File: src/rtl/fractal_sync_nary_if.sv
// Barrier-node bundle: downstream slave-side request/wake lines, upstream master-side
// request/wake lines and the completion counters.
interface fractal_sync_nary_if #(
  parameter int N_SLV     = 4,
  parameter int SLV_WIDTH = 3,
  parameter int CNT_WIDTH = 16
);
  logic [N_SLV-1:0]           slv_sync_i;
  logic [N_SLV*SLV_WIDTH-1:0] slv_level_i;
  logic [N_SLV-1:0]           slv_wake_o;
  logic [N_SLV-1:0]           slv_error_o;
  logic [N_SLV-1:0]           slv_ack_i;
  logic                       mst_sync_o;
  logic [SLV_WIDTH-2:0]       mst_level_o;
  logic                       mst_wake_i;
  logic                       mst_error_i;
  logic                       mst_ack_o;
  logic [CNT_WIDTH-1:0]       barrier_cnt_o;
  logic [CNT_WIDTH-1:0]       error_cnt_o;

  modport slave (
    input  slv_sync_i, slv_level_i, slv_ack_i, mst_wake_i, mst_error_i,
    output slv_wake_o, slv_error_o, mst_sync_o, mst_level_o, mst_ack_o,
           barrier_cnt_o, error_cnt_o
  );

  modport master (
    output slv_sync_i, slv_level_i, slv_ack_i, mst_wake_i, mst_error_i,
    input  slv_wake_o, slv_error_o, mst_sync_o, mst_level_o, mst_ack_o,
           barrier_cnt_o, error_cnt_o
  );
endinterface

File: src/rtl/fractal_sync_nary.sv
// N-ary barrier node: collects N_SLV slave requests at a common level, resolves level 1
// locally, forwards higher levels upstream one level down, then releases the participants.
module fractal_sync_nary #(
  parameter int N_SLV     = 4,
  parameter int SLV_WIDTH = 3,
  parameter int TIMEOUT   = 0,
  parameter int CNT_WIDTH = 16
) (
  input  logic                 clk_i,
  input  logic                 rstn_i,
  fractal_sync_nary_if.slave   s
);
  localparam int LVL_MAX = 2 ** (SLV_WIDTH - 1);
  localparam int TW      = (TIMEOUT > 1) ? $clog2(TIMEOUT) : 1;
  localparam logic [TW-1:0] TMO_LAST = TW'((TIMEOUT == 0) ? 0 : TIMEOUT - 1);

  typedef enum logic [1:0] {IDLE, COLLECT, FWD, WAKE} state_t;

  state_t                 state_q, state_d;
  logic [N_SLV-1:0]       arr_q, arr_d;
  logic                   err_q, err_d;
  logic [TW-1:0]          tmo_q, tmo_d;
  logic [N_SLV-1:0]       wake_q, wake_d;
  logic [N_SLV-1:0]       werr_q, werr_d;
  logic                   msync_q, msync_d;
  logic [SLV_WIDTH-2:0]   mlvl_q, mlvl_d;
  logic                   mack_q, mack_d;
  logic [CNT_WIDTH-1:0]   bcnt_q, bcnt_d;
  logic [CNT_WIDTH-1:0]   ecnt_q, ecnt_d;
  logic [SLV_WIDTH-1:0]   lvl_q;
  logic                   lvl_ld;

  logic [SLV_WIDTH-1:0]   lvl [N_SLV];
  logic [N_SLV-1:0]       new_arr;
  logic [SLV_WIDTH-1:0]   first_lvl;
  logic [SLV_WIDTH-1:0]   ref_lvl;
  logic                   found;
  logic                   lvl_mis;

  function automatic logic [CNT_WIDTH-1:0] sat_inc(input logic [CNT_WIDTH-1:0] v);
    return (&v) ? v : v + 1'b1;
  endfunction

  function automatic logic lvl_bad(input logic [SLV_WIDTH-1:0] l);
    return (l == '0) || (int'(l) > LVL_MAX);
  endfunction

  // New arrivals and their agreement with the barrier level (lowest index wins on a tie).
  always_comb begin
    new_arr   = s.slv_sync_i & ~arr_q;
    first_lvl = '0;
    found     = 1'b0;
    lvl_mis   = 1'b0;
    for (int i = 0; i < N_SLV; i++) begin
      lvl[i] = s.slv_level_i[i*SLV_WIDTH +: SLV_WIDTH];
      if (new_arr[i] && !found) begin
        first_lvl = lvl[i];
        found     = 1'b1;
      end
    end
    ref_lvl = (state_q == IDLE) ? first_lvl : lvl_q;
    for (int i = 0; i < N_SLV; i++)
      if (new_arr[i] && (lvl[i] != ref_lvl)) lvl_mis = 1'b1;
  end

  always_comb begin
    state_d = state_q;
    arr_d   = arr_q;
    err_d   = err_q;
    tmo_d   = tmo_q;
    wake_d  = wake_q;
    werr_d  = werr_q;
    msync_d = msync_q;
    mlvl_d  = mlvl_q;
    mack_d  = 1'b0;
    bcnt_d  = bcnt_q;
    ecnt_d  = ecnt_q;
    lvl_ld  = 1'b0;
    case (state_q)
      IDLE: begin
        if (|new_arr) begin
          state_d = COLLECT;
          arr_d   = new_arr;
          lvl_ld  = 1'b1;
          err_d   = lvl_mis | lvl_bad(first_lvl);
          tmo_d   = '0;
        end
      end
      COLLECT: begin
        arr_d = arr_q | new_arr;
        err_d = err_q | lvl_mis;
        if (&arr_q) begin
          if (err_q || (lvl_q == SLV_WIDTH'(1))) begin
            state_d = WAKE;
            wake_d  = arr_q;
            werr_d  = arr_q & {N_SLV{err_q}};
          end else begin
            state_d = FWD;
            msync_d = 1'b1;
            // L <= 2^(SLV_WIDTH-1), so the low bits minus one give L-1 exactly.
            mlvl_d  = lvl_q[SLV_WIDTH-2:0] - 1'b1;
          end
        end else if ((TIMEOUT != 0) && (tmo_q == TMO_LAST)) begin
          state_d = WAKE;
          err_d   = 1'b1;
          arr_d   = arr_q | new_arr;
          wake_d  = arr_q | new_arr;
          werr_d  = arr_q | new_arr;
        end else begin
          tmo_d = tmo_q + 1'b1;
        end
      end
      FWD: begin
        if (s.mst_wake_i) begin
          state_d = WAKE;
          msync_d = 1'b0;
          mlvl_d  = '0;
          mack_d  = 1'b1;
          err_d   = err_q | s.mst_error_i;
          wake_d  = arr_q;
          werr_d  = arr_q & {N_SLV{err_q | s.mst_error_i}};
        end
      end
      WAKE: begin
        wake_d = wake_q & ~s.slv_ack_i;
        werr_d = werr_q & ~s.slv_ack_i;
        if (wake_d == '0) begin
          state_d = IDLE;
          arr_d   = '0;
          err_d   = 1'b0;
          bcnt_d  = sat_inc(bcnt_q);
          if (err_q) ecnt_d = sat_inc(ecnt_q);
        end
      end
      default: state_d = IDLE;
    endcase
  end

  always_ff @(posedge clk_i or negedge rstn_i) begin
    if (!rstn_i) begin
      state_q <= IDLE;
      arr_q   <= '0;
      err_q   <= 1'b0;
      tmo_q   <= '0;
      wake_q  <= '0;
      werr_q  <= '0;
      msync_q <= 1'b0;
      mlvl_q  <= '0;
      mack_q  <= 1'b0;
      bcnt_q  <= '0;
      ecnt_q  <= '0;
    end else begin
      state_q <= state_d;
      arr_q   <= arr_d;
      err_q   <= err_d;
      tmo_q   <= tmo_d;
      wake_q  <= wake_d;
      werr_q  <= werr_d;
      msync_q <= msync_d;
      mlvl_q  <= mlvl_d;
      mack_q  <= mack_d;
      bcnt_q  <= bcnt_d;
      ecnt_q  <= ecnt_d;
    end
  end

  // Barrier level is only read while arr_q is non-zero, so it needs no reset.
  always_ff @(posedge clk_i) begin
    if (lvl_ld) lvl_q <= first_lvl;
  end

  assign s.slv_wake_o    = wake_q;
  assign s.slv_error_o   = werr_q;
  assign s.mst_sync_o    = msync_q;
  assign s.mst_level_o   = mlvl_q;
  assign s.mst_ack_o     = mack_q;
  assign s.barrier_cnt_o = bcnt_q;
  assign s.error_cnt_o   = ecnt_q;
endmodule

File: src/flat_wrapper.sv
// flat-port wrapper written by rule: the top's interface ports become plain ports
module fractal_sync_nary_flat 
#(
  parameter int N_SLV     = 4,
  parameter int SLV_WIDTH = 3,
  parameter int TIMEOUT   = 0,
  parameter int CNT_WIDTH = 16
)
  (clk_i, rstn_i, s_slv_sync_i, s_slv_level_i, s_slv_ack_i, s_mst_wake_i, s_mst_error_i, s_slv_wake_o, s_slv_error_o, s_mst_sync_o, s_mst_level_o, s_mst_ack_o, s_barrier_cnt_o, s_error_cnt_o);
  fractal_sync_nary_if #(.N_SLV(N_SLV), .SLV_WIDTH(SLV_WIDTH), .CNT_WIDTH(CNT_WIDTH)) s_i ();
  input  logic clk_i;
  input  logic rstn_i;
  input wire logic [$bits(s_i.slv_sync_i)-1:0] s_slv_sync_i;
  input wire logic [$bits(s_i.slv_level_i)-1:0] s_slv_level_i;
  input wire logic [$bits(s_i.slv_ack_i)-1:0] s_slv_ack_i;
  input wire logic [$bits(s_i.mst_wake_i)-1:0] s_mst_wake_i;
  input wire logic [$bits(s_i.mst_error_i)-1:0] s_mst_error_i;
  output wire logic [$bits(s_i.slv_wake_o)-1:0] s_slv_wake_o;
  output wire logic [$bits(s_i.slv_error_o)-1:0] s_slv_error_o;
  output wire logic [$bits(s_i.mst_sync_o)-1:0] s_mst_sync_o;
  output wire logic [$bits(s_i.mst_level_o)-1:0] s_mst_level_o;
  output wire logic [$bits(s_i.mst_ack_o)-1:0] s_mst_ack_o;
  output wire logic [$bits(s_i.barrier_cnt_o)-1:0] s_barrier_cnt_o;
  output wire logic [$bits(s_i.error_cnt_o)-1:0] s_error_cnt_o;
  assign s_i.slv_sync_i = s_slv_sync_i;
  assign s_i.slv_level_i = s_slv_level_i;
  assign s_i.slv_ack_i = s_slv_ack_i;
  assign s_i.mst_wake_i = s_mst_wake_i;
  assign s_i.mst_error_i = s_mst_error_i;
  assign s_slv_wake_o = s_i.slv_wake_o;
  assign s_slv_error_o = s_i.slv_error_o;
  assign s_mst_sync_o = s_i.mst_sync_o;
  assign s_mst_level_o = s_i.mst_level_o;
  assign s_mst_ack_o = s_i.mst_ack_o;
  assign s_barrier_cnt_o = s_i.barrier_cnt_o;
  assign s_error_cnt_o = s_i.error_cnt_o;
  fractal_sync_nary #(.N_SLV(N_SLV), .SLV_WIDTH(SLV_WIDTH), .TIMEOUT(TIMEOUT), .CNT_WIDTH(CNT_WIDTH)) u_core (.clk_i(clk_i), .rstn_i(rstn_i), .s(s_i));
endmodule
File: config.mk
export PLATFORM = ihp-sg13g2
export DESIGN_NAME = fractal_sync_nary_flat
export DESIGN_NICKNAME = d
export VERILOG_FILES = /design/src/rtl/fractal_sync_nary_if.sv /design/src/rtl/fractal_sync_nary.sv /design/src/flat_wrapper.sv
export SDC_FILE = /design/constraint.sdc
export NUM_CORES = 1
export LEC_CHECK = 0
export ABC_AREA = 1
export BUFFER_PORTS_ARGS = -buffer_cell sg13g2_buf_4
export CAP_MARGIN = 10
export CELL_PAD_IN_SITES_DETAIL_PLACEMENT = 1
export CELL_PAD_IN_SITES_GLOBAL_PLACEMENT = 1
export CORE_MARGIN = 25
export CORE_UTILIZATION = 44
export CTS_BUF_LIST = sg13g2_buf_8
export CTS_CLUSTER_DIAMETER = 200
export CTS_CLUSTER_SIZE = 8
export DETAILED_ROUTE_END_ITERATION = 12
export PLACE_DENSITY = 0.87
export SLEW_MARGIN = 20
export SYNTH_ARGS = -nofsm -noshare
export SYNTH_HDL_FRONTEND = slang
export SYNTH_SLANG_ARGS = --single-unit
File: constraint.sdc
create_clock -name clk_i -period 2 [get_ports clk_i]
set_input_delay 0.4 -clock clk_i [delete_from_list [all_inputs] [get_ports clk_i]]
set_output_delay 0.4 -clock clk_i [all_outputs]
set_load 0.05 [all_outputs]
==> results of run 1 <==
-- cell usage after synthesis --
cell type	n
nor2_2	4
nor2b_2	10
and2_1	4
nor3_1	6
nand2_2	14
nor2b_1	14
nand2b_1	15
tiehi	1
buf_8	1
inv_1	44
xor2_1	8
nor2_1	56
nand2_1	52
xnor2_1	9
dfrbpq_1	54
nand3_1	26
a21o_1	4
a21oi_1	22
nor4_1	1
buf_4	2
a22oi_1	2
o21ai_1	18
nand4_1	2
-- power groups by stage --
| stage | Combinational, mW | Clock [mW] | Sequential, mW |
|---|---|---|---|
| 6_report | 1.62 | 0.583 | 2.04 |
| 5_1_grt | 1.80 | 0.639 | 2.07 |
| 4_1_cts | 1.62 | 0.600 | 2.04 |
| 3_5_place_dp | 1.60 | 0 | 2.05 |
| 3_3_place_gp | 1.55 | 0 | 2.03 |
| 2_1_floorplan | 0.827 | 0 | 2.29 |
-- state kept, by name, indices dropped and copies added, names as in the netlist --
name and flops:
u_core.state_q 2, u_core.s.slv_wake_o 4, u_core.arr_q 4, u_core.s.mst_level_o 2
u_core.s.slv_error_o 4, u_core.s.mst_ack_o 1, u_core.s.barrier_cnt_o 16, u_core.err_q 1
u_core.s.mst_sync_o 1, u_core.s.error_cnt_o 16, u_core.lvl_q 3
-- per-stage QoR --
step / setup WS (ps) / util, % / std cells / TNS, ps
final: 197 / 57.4 / 463 / 0
after global routing: -12.3 / 57.4 / 463 / -34.0
after CTS: 100 / 57.0 / 459 / 0
after detailed placement: 135 / 55.1 / 448 / 0
after global placement: 235 / 55.1 / 448 / 0
after floorplan: 263 / - / 371 / 0
-- metal layers --
layer | vias up | track usage, % | routed length (um)
Metal4 | 0 | 0.157 | 194
Metal3 | 24 | 9.05 | 4670
Metal1 | 1395 | - | -
Metal2 | 1155 | 16.8 | 6670
Metal5 | - | 0 | 0
-- final cells by class --
type | count | share of cell area (%)
Inverter | 44 | 3.60
Clock inverter | 2 | 0.164
Clock buffer | 9 | 3.19
Sequential cell | 54 | 39.8
Tie cell | 3 | 0.327
Timing Repair Buffer | 84 | 16.7
Multi-Input combinational cell | 267 | 36.2
-- logic make-up after synthesis --
group,Yosys count,share of synthesized area (%)
other cells,1,0.136
flops,54,49.4
xor+xnor,17,4.61
buf+inv,47,5.45
simple gates,204,32.3
compound gates,46,8.13
-- worst paths after layout --
path                                                       start                                endpoint  slack, ps  cells after the start
setup / recovery           u_core.s.barrier_cnt_o[1]$_DFFE_PN0P_  u_core.s.barrier_cnt_o[10]$_DFFE_PN0P_        200                     17
hold / removal             u_core.s.barrier_cnt_o[9]$_DFFE_PN0P_   u_core.s.barrier_cnt_o[9]$_DFFE_PN0P_        300                      1
setup reg to reg           u_core.s.barrier_cnt_o[1]$_DFFE_PN0P_  u_core.s.barrier_cnt_o[10]$_DFFE_PN0P_        200                     17
hold reg to reg            u_core.s.barrier_cnt_o[9]$_DFFE_PN0P_   u_core.s.barrier_cnt_o[9]$_DFFE_PN0P_        300                      1
max in group asynchronous                                 rstn_i           u_core.state_q[0]$_DFFE_PN0P_       1060                      3
min in group asynchronous                                 rstn_i     u_core.s.error_cnt_o[4]$_DFFE_PN0P_        420                      1
-- timing repair --
item,in CTS,in global routing
setup endpoints to repair,0,23
hold endpoints to repair,0,0
resized for setup,0,6
setup buffers,0,4
==> impl_results.md, run 1 <==
- Outcome: finished clean
- Fill cells: 824
- Vias in the first global route: ~2800
- Max Cap Viol: 0
- Final worst-path cycle share: 90.1%
- Number of buffers and inverters on the critical path: 2
- # setup viols final: 0
- Post-DP Area: 6380 um^2
- Most frequent cells in the layout: buf_4, nor2_1, nand2_1, dfrbpq_1, inv_1
- Most common cell type on the critical path: nand2_2
- Syn. warnings: 1
- First-pass GRT wire length: 18700 um
- Commonest non-fill, non-tap cell in the layout: buf_4
- Drt total wl: 11500 um
- Min-Delay Path Class: reg2reg
- Largest net degree at the start of global routing: 9
- Min Tclk post-route: 1800 ps
- Via Count: 2574
- Clock transition at path regs: 30 ps
- Synthesized cell area: between 5000 and 6000 um^2
- Netlist cell types: 23
- DRT Pass-1 Iters: 4
- Slowest cell on the critical path: dfrbpq_1
- Net Sw Power: 1.43 mW
- IO buf count: 67
- CP delay by family, top: simple AND/OR/NAND/NOR gates
- Dpl hpwl: 9450 um
- Share of Yosys cell area claimed by the top area cell type: around half
- Worst path arrival time: approximately 1900 ps
- Clock Skew: 3.56 ps
- Fmax: 555 MHz
- Register area: 2650 um^2
- Iteration-0 DRC count of the detailed router: 167
- Routed vias/inst: 5.56
- Area delta synth->final: 24.2%
- Synth top area cells: dfrbpq_1, nor2_1, nand2_1
- Final hold vios: 0
- Area of the multi-input gates: 2410 um^2
- Final Max Slew Viols: 0
- Antenna viol nets, final: 0
- Max-fanout violation count: 0
- Comb power frac: 38.2%
- GR Overflow Total: 0
- DRC viols: 0
- Synthesized instance count: 369
- Tightest Pin Transition: 300 ps
- GP Congestion: 0.511
- Routed len/inst: 24.9 um
- Total die area: about 26000 um^2
- Syn avg cell area: between 10 and 15 um^2
- Clk sinks: between 50 and 60
- Total track usage: approximately 6.3%
- Well Taps: 0
- Root Driver: buf_8
- Synth Register Bits: 54
- Crit-path max cell delay: 210 ps
- Internal Power: 2.81 mW
- Max VDD drop: 9.52 mV
- TritonCTS clock tree: done
- Synth area leader: dfrbpq_1
- Ports: 68
- Total power: 4.24 mW
- Power per standard cell area: about 640 nW/um^2
- Worst-Skew Late Latency: 170 ps
- Post-synthesis sequential area ratio: 49.4%
- Share of power burned in registers: 48.0%
- Initial Util: 46.2%
- Rows: 28
- Final nets: around 500
- H-Tree Depth: 3
- Initial antenna violation count: 0
- Diode count: 0
- Worst hold slack: 295 ps
- Core area: 11600 um^2
- Static leakage: 297 nW
- Final instance area: 6650 um^2
- Cell Chain, Critical Path: nand3_1 > nor2b_2 > nand2_2 > nor2b_2 > nand2_2 > nor2b_2 > nand2_2 > nor2b_2 > nand2_2 > nor2b_2 > nand4_1 > buf_2 > nand2_2 > nand2_2 > buf_2 > nand2b_1 > nor2b_1
- CP Max Fanout: 6
- # hold bufs at CTS: 0
- Crit path capture type: flop
- Clk network pwr share: a little over an eighth
- Die X: about 160 um
- Sw frac: roughly a third
- Chip Height: ~160 um
- Worst Path Required: 2050 ps
- Crit path kind: reg2reg
- Worst Setup Start Kind: flop
- Slew headroom: 88.0%
- Total CTS buffers: 9
- Share of layout cells above drive strength 1: approximately a quarter
- Clock tree buffer depth: 2
Power figures use the tool's default switching activity.
==> run 2, diff against run 1 <==
--- a/config.mk
+++ b/config.mk
@@ -5,7 +5,6 @@
 export SDC_FILE = /design/constraint.sdc
 export NUM_CORES = 1
 export LEC_CHECK = 0
-export ABC_AREA = 1
 export BUFFER_PORTS_ARGS = -buffer_cell sg13g2_buf_4
 export CAP_MARGIN = 10
 export CELL_PAD_IN_SITES_DETAIL_PLACEMENT = 1
@@ -16,7 +15,7 @@
 export CTS_CLUSTER_DIAMETER = 200
 export CTS_CLUSTER_SIZE = 8
 export DETAILED_ROUTE_END_ITERATION = 12
-export PLACE_DENSITY = 0.87
+export PLACE_DENSITY = 0.86
 export SLEW_MARGIN = 20
 export SYNTH_ARGS = -nofsm -noshare
 export SYNTH_HDL_FRONTEND = slang
==> impl_results.md, run 2 <==
- Total track usage: 6.52% (+0.26 points)
- Crit path capture type: flop
- Drt total wl: 11500 um (-0.13%)
- Antenna viol nets, final: 0 (unchanged)
- Slew headroom: 85.4% (-2.6 points)
- R2R Setup Slk: 320 ps (+120 ps)
- Initial antenna violation count: 0 (unchanged)
- Syn. warnings: 1 (unchanged)
- Max VDD drop: 7.00 mV (-26%)
- Iteration-0 DRC count of the detailed router: 156 (-6.6%)
- Via Count: 2455 (-4.6%)
- Post-CTS Setup Bufs: 0 (unchanged)
- Dpl hpwl: 9520 um (+0.76%)
- DRC viols: 0 (unchanged)
- Final hold vios: 0 (unchanged)
- Setup TNS: 0 ps (unchanged)
- Routed len/inst: 28.8 um (+16%)
- Clock transition at path regs: 30 ps (about the same)
- Worst Path Required: 2060 ps (about the same)
- Well Taps: 0 (unchanged)
- Synth top area cells: dfrbpq_1, xnor2_1, o21ai_1
- Syn avg cell area: 16.8 um^2 (+15%)
- Synth area leader: dfrbpq_1
- Share of layout cells above drive strength 1: 20.8% (-3.0 points)
- Final worst-path cycle share: 86.8% (-3.3 points)
- Clock Skew: 3.11 ps (-0.454 ps)
- Outcome: finished clean
- Synthesized cell area: 5180 um^2 (-3.3%)
- Most common cell in the netlist: dfrbpq_1
- Core area: 11400 um^2 (-1.3%)
- Total die area: 25100 um^2 (-2.3%)
- Worst Setup Start Kind: input pin
- First-pass GRT wire length: 18800 um (+0.89%)
- Clock tree buffer depth: 2 (unchanged)
- Routed vias/inst: 6.14 (+10%)
- Share of Yosys cell area claimed by the top area cell type: 51.1% (+1.7 points)
- Crit Reg-Reg Startpoint: u_core.s.slv_wake_o[3]$_DFFE_PN0P_
- Synthesized instance count: 309 (-16%)
- Max-fanout violation count: 0 (unchanged)
- Total CTS buffers: 9 (unchanged)
- Largest net degree at the start of global routing: 9 (unchanged)
- Min Tclk post-route: 1740 ps (-66.9 ps)
- Synth Register Bits: 54 (unchanged)
- Worst-Skew Late Latency: 180 ps (about the same)
- Dpl ws: 125 ps (-10.3 ps)
- GP Congestion: 0.511 (about the same)
- Die X: 158 um (-1.2%)
- Ports: 68 (unchanged)
- Root Driver: buf_8
- Min-Delay Startpoint: u_core.s.error_cnt_o[11]$_DFFE_PN0P_
- RSZ-0062 raised after global routing: no
- RR Endpoint: u_core.s.error_cnt_o[11]$_DFFE_PN0P_
- Chip Height: 158 um (-1.2%)
- Static leakage: 314 nW (+5.8%)
- Tightest Pin Transition: 365 ps (+64.8 ps)
- Commonest non-fill, non-tap cell in the layout: buf_4
- # hold bufs at CTS: 0 (unchanged)
- Fmax: 576 MHz (+3.9%)
- Metal2 WL: 6590 um (-1.2%)
- Initial Util: 45.3% (-0.94 points)
- # setup viols final: 0 (unchanged)
- Top_reg_cell synth: dfrbpq_1
- Post-synthesis sequential area ratio: 51.1% (+1.7 points)
- Area delta synth->final: 24.9%
- Power per standard cell area: 640 nW/um^2 (+0.53%)
- Max Cap Viol: 0 (unchanged)
- Clk sinks: 54 (unchanged)
- Most frequent cells in the layout: buf_4, dfrbpq_1, o21ai_1, nand2_1, a21oi_1
- CP Max Fanout: 6 (unchanged)
- Vias in the first global route: 2753 (-0.86%)
- DRT Pass-1 Iters: 4 (unchanged)
- Post-CTS sizing: 0 (unchanged)
- Metal3 wire length: 4890 um (+4.6%)
- Top cells by count, synth: dfrbpq_1, o21ai_1, nand2_1, a21oi_1
- Final nets: 424 (-13%)
- GR Overflow Total: 0 (unchanged)
- Netlist cell types: 30 (+30%)
- Reg2reg path depth: 8 (-9)
- Hold Crit Endpoint: u_core.s.error_cnt_o[11]$_DFFE_PN0P_
- Hold path cells: 1 (unchanged)
- Metal4 wire length: 42 um (-78%)
- H-Tree Depth: 3 (unchanged)
- TritonCTS clock tree: done
- Rows: 28 (unchanged)
- IO buf count: 67 (unchanged)
- Diode count: 0 (unchanged)
- Min-Delay Path Class: reg2reg
- Crit path kind: in2reg
- Worst path arrival time: 1790 ps (-60 ps)
- Final WS setup: 264 ps (+66.9 ps)
- Final Max Slew Viols: 0 (unchanged)
run 2: cell count changes after synthesis, sizes merged, moves of 6 or more:
cell,previous run,this run
xor2,8,14
nand2,66,26
nor2,60,18
inv,44,15
o21ai,18,32
nor2b,24,13
xnor2,9,23
and3,0,6
run 2: routing by layer:
layer / share of wire, % / global-route usage, %
Metal5: 0 / 0
Metal4: 0.36 / 0
Metal2: 57 / 17.4
Metal3: 42 / 9.59
run 2: cells by family (layout without fill, tap and decap cells):
logic type / count (synthesis) / after routing / synth area share [%]
xor gates and xnor gates: 37 / 37 / 10.4
buffers and inverters: 18 / 107 / 2.03
DFF: 54 / 54 / 51.1
other: 1 / 3 / 0.140
and+or+nand+nor: 126 / 126 / 22.4
AOI/OAI and AO/OA: 73 / 73 / 14.0
run 2: how the worst max path moves through the flow:
stage / startpoint / end / slack [ps] / cells after the start
final: s_slv_ack_i[3] / u_core.s.error_cnt_o[11]$_DFFE_PN0P_ / 260 / 9
after CTS: s_slv_ack_i[3] / u_core.s.error_cnt_o[11]$_DFFE_PN0P_ / 290 / 9
after floorplan: s_slv_sync_i[2] / u_core.err_q$_DFFE_PN0P_ / 390 / 8
after detailed placement: s_slv_ack_i[3] / u_core.s.error_cnt_o[11]$_DFFE_PN0P_ / 120 / 9
after global placement: s_slv_ack_i[3] / u_core.s.error_cnt_o[11]$_DFFE_PN0P_ / 140 / 9
after global routing: s_slv_ack_i[3] / u_core.s.barrier_cnt_o[9]$_DFFE_PN0P_ / 160 / 8
run 2: power by group:
part,switching (mW),internal [mW]
clock network,0.250,0.334
logic,0.929,0.568
registers,0.201,1.86
total,1.38,2.76
run 2: worst max-delay path: stages:
cell	delay (ps)
buf_4	70
nor2b_1	40
nor4_2	300
nand4_1	190
a21oi_2	160
and3_1	210
and3_1	210
nand3_1	120
xnor2_1	100
run 2: layout make-up:
cell class	instances	area, um^2
flip-flops and latches	54	2650
multi-input cells	236	2420
clock inverters	2	10.9
inverters	15	81.6
tie cells	3	21.8
fillers	759	4960
clock buffers	9	212
repair buffers	81	1070
run 2: through the flow:
stage | hold WS, ps | instances | util [%] | instance area, um^2 | total power [mW]
5_1_grt | 315 | 400 | 56.6 | 6470 | 4.39
4_1_cts | 300 | 400 | 56.6 | 6470 | 4.16
3_3_place_gp | 283 | 389 | 54.6 | 6240 | 3.51
3_5_place_dp | 289 | 389 | 54.6 | 6240 | 3.58
6_report | 295 | 400 | 56.6 | 6470 | 4.14
2_1_floorplan | 290 | 311 | - | 5190 | 3.03
==> run 3, diff against run 2 <==
--- a/config.mk
+++ b/config.mk
@@ -10,12 +10,12 @@
 export CELL_PAD_IN_SITES_DETAIL_PLACEMENT = 1
 export CELL_PAD_IN_SITES_GLOBAL_PLACEMENT = 1
 export CORE_MARGIN = 25
-export CORE_UTILIZATION = 44
+export CORE_UTILIZATION = 40
 export CTS_BUF_LIST = sg13g2_buf_8
 export CTS_CLUSTER_DIAMETER = 200
 export CTS_CLUSTER_SIZE = 8
 export DETAILED_ROUTE_END_ITERATION = 12
-export PLACE_DENSITY = 0.86
+export PLACE_DENSITY = 0.82
 export SLEW_MARGIN = 20
 export SYNTH_ARGS = -nofsm -noshare
 export SYNTH_HDL_FRONTEND = slang
==> constraint.sdc (replaced) <==
create_clock -name clk_i -period 1.4 [get_ports clk_i]
set_input_delay 0.28 -clock clk_i [delete_from_list [all_inputs] [get_ports clk_i]]
set_output_delay 0.28 -clock clk_i [all_outputs]
set_load 0.05 [all_outputs]
==> impl_results.md, run 3 (synthesized netlist as in run 2, its figures left out) <==
- Total CTS buffers: 9 (unchanged)
- Clock transition at path regs: 30 ps (about the same)
- Slowest cell on the critical path: or4_1
- Clock tree buffer depth: 2 (unchanged)
- Share of layout cells above drive strength 1: 25.0% (+4.3 points)
- TritonCTS clock tree: done
- Power per standard cell area: 886 nW/um^2 (+38%)
- # hold bufs at CTS: 0 (unchanged)
- Comb power frac: 41.2% (+5.0 points)
- Crit path capture type: flop
- Routed len/inst: 25.6 um (-11%)
- Diode count: 0 (unchanged)
- Initial antenna violation count: 0 (unchanged)
- Worst path arrival time: 1490 ps (-300 ps)
- Slew headroom: 90.0% (+4.6 points)
- Root Driver: buf_8
- Gr busiest metal: Metal2
- Outcome: complete, but fails checks
- Net Sw Power: 2.10 mW (+52%)
- Worst Path Required: 1450 ps (-610 ps)
- Final WS setup: -43.5 ps (-308 ps)
- Max Cap Viol: 0 (unchanged)
- GR Overflow Total: 0 (unchanged)
- Worst hold slack: 297 ps (+2.11 ps)
- DRC viols: 0 (unchanged)
- Dpl hpwl: 10100 um (+6.4%)
- Fill cells: 822 (+8.3%)
- Max VDD drop: 23.2 mV (+230%)
- DRT Pass-1 Iters: 4 (unchanged)
- Routed vias/inst: 5.73 (-6.6%)
- Final hold vios: 0 (unchanged)
- Min Tclk post-route: 1440 ps
- Final Max Slew Viols: 0 (unchanged)
- GR Util Metal4: 0% (unchanged)
- Violated checks: negative setup slack
- Well Taps: 0 (unchanged)
- Total die area: 26800 um^2 (+6.8%)
- Worst Setup Start Kind: input pin
- Chip Height: 164 um (+3.3%)
- Static leakage: 332 nW (+5.7%)
- Initial Util: 41.7% (-3.6 points)
- Worst-Skew Late Latency: 180 ps (about the same)
- Crit-path max cell delay: 200 ps (-100 ps)
- RSZ-0062 raised after global routing: yes
- Cell Chain, Critical Path: buf_4 > nor2b_2 > nand3_1 > a22oi_1 > buf_1 > or3_1 > a221oi_1 > or4_1 > a221oi_1 > a221oi_1
- Drt total wl: 12300 um (+6.7%)
- GP Congestion: 0.517 (+1.3%)
- Grt Metal3 use: 9.47% (-0.12 points)
- IO buf count: 67 (unchanged)
- Die X: 164 um (+3.3%)
- First-pass GRT wire length: 19400 um (+3.1%)
- CP Max Fanout: 8 (+2)
- Fmax: 693 MHz
- Area delta synth->final: 38.4%
- Most common cell type on the critical path: a221oi_1
- Clock Skew: 5.05 ps (+1.94 ps)
- Vias in the first global route: 2949 (+7.1%)
- H-Tree Depth: 3 (unchanged)
- Total track usage: 6.41% (-0.12 points)
- Clk sinks: 54 (unchanged)
- Share of power burned in registers: 45.3% (-4.4 points)
- Max-fanout violation count: 0 (unchanged)
- Core area: 12400 um^2 (+8.6%)
- Commonest non-fill, non-tap cell in the layout: buf_1
- Sw frac: 33.0% (-0.34 points)
- Largest net degree at the start of global routing: 9 (unchanged)
- Internal Power: 4.25 mW (+54%)
- Clk network pwr share: 13.5% (-0.6 points)
- # setup viols final: 1 (+1)
- Most frequent cells in the layout: buf_1, buf_4, dfrbpq_1, o21ai_1, nand2_1
- Crit path kind: in2reg
- Final worst-path cycle share: 103%
- Via Count: 2751 (+12%)
- Min-Delay Path Class: reg2reg
- Total power: 6.35 mW (+53%)
- Antenna viol nets, final: 0 (unchanged)
- GRT Metal2 Usage: 17.0% (-0.40 points)
- Rows: 29 (+3.6%)
- Iteration-0 DRC count of the detailed router: 151 (-3.2%)
- Tightest Pin Transition: 250 ps (-115 ps)
- Ports: 68 (unchanged)
- Final nets: 499 (+18%)
-- run 3: final cells by class --
cell class | count | area (um^2) | area share (%)
clock buffers | 9 | 212 | 2.96
clock inverters | 7 | 38.1 | 0.532
inverters | 15 | 81.6 | 1.14
multi-input cells | 236 | 2480 | 34.6
flip-flops and latches | 54 | 2660 | 37.1
tie cells | 3 | 21.8 | 0.304
repair buffers | 156 | 1670 | 23.3
-- run 3: critical path: cells and delay by family --
family                 cells  cell delay (ps)
AO/OA/AOI/OAI              4              430
buffers and inverters      2              180
AND/OR/NAND/NOR            4              600
-- run 3: metrics by stage --
step	setup TNS, ps	cell area [um^2]	cells	utilization, %	worst slack (ps)
2_1_floorplan	-290	5200	311	-	-94.4
3_3_place_gp	-1560	6710	450	54.0	-185
3_5_place_dp	-2290	6710	450	54.0	-227
4_1_cts	-9.69	7070	476	57.0	-9.69
5_1_grt	-444	7170	480	57.7	-159
6_report	-43.5	7170	480	57.7	-43.5
-- run 3: power groups by stage --
| stage | clock, mW | combinational (mW) | sequential [mW] |
|---|---|---|---|
| 2_1_floorplan | 0 | 1.06 | 3.27 |
| 3_3_place_gp | 0 | 2.41 | 2.87 |
| 3_5_place_dp | 0 | 2.48 | 2.89 |
| 4_1_cts | 0.880 | 2.56 | 2.87 |
| 5_1_grt | 0.931 | 2.88 | 2.92 |
| 6_report | 0.857 | 2.62 | 2.88 |
-- run 3: timing repair --
item / 4_1_cts / 5_1_grt
gates cloned: 0 / 0
setup buffers: 10 / 4
setup endpoints to repair: 9 / 27
pin swaps: 15 / 15
resized for setup: 10 / 14
-- run 3: path summary, 6_finish.rpt --
kind                                                     start                                endpoint  slack (ps)  cells after the start
max in group asynchronous                               rstn_i  u_core.s.barrier_cnt_o[13]$_DFFE_PN0P_         680                      3
hold reg to reg            u_core.s.mst_level_o[0]$_DFFE_PN0P_     u_core.s.mst_level_o[0]$_DFFE_PN0P_         300                      2
min in group asynchronous                               rstn_i     u_core.s.error_cnt_o[8]$_DFFE_PN0P_         310                      1
setup reg to reg                   u_core.arr_q[2]$_DFFE_PN0P_                u_core.err_q$_DFFE_PN0P_         -40                      9
setup / recovery                               s_slv_sync_i[2]                u_core.err_q$_DFFE_PN0P_         -40                     10
hold / removal             u_core.s.mst_level_o[0]$_DFFE_PN0P_     u_core.s.mst_level_o[0]$_DFFE_PN0P_         300                      2
-- run 3: metal layers --
metal	wire length, um	up-vias
Metal1	-	1452
Metal2	7000	1256
Metal3	5120	43
Metal4	166	0
Metal5	0	-
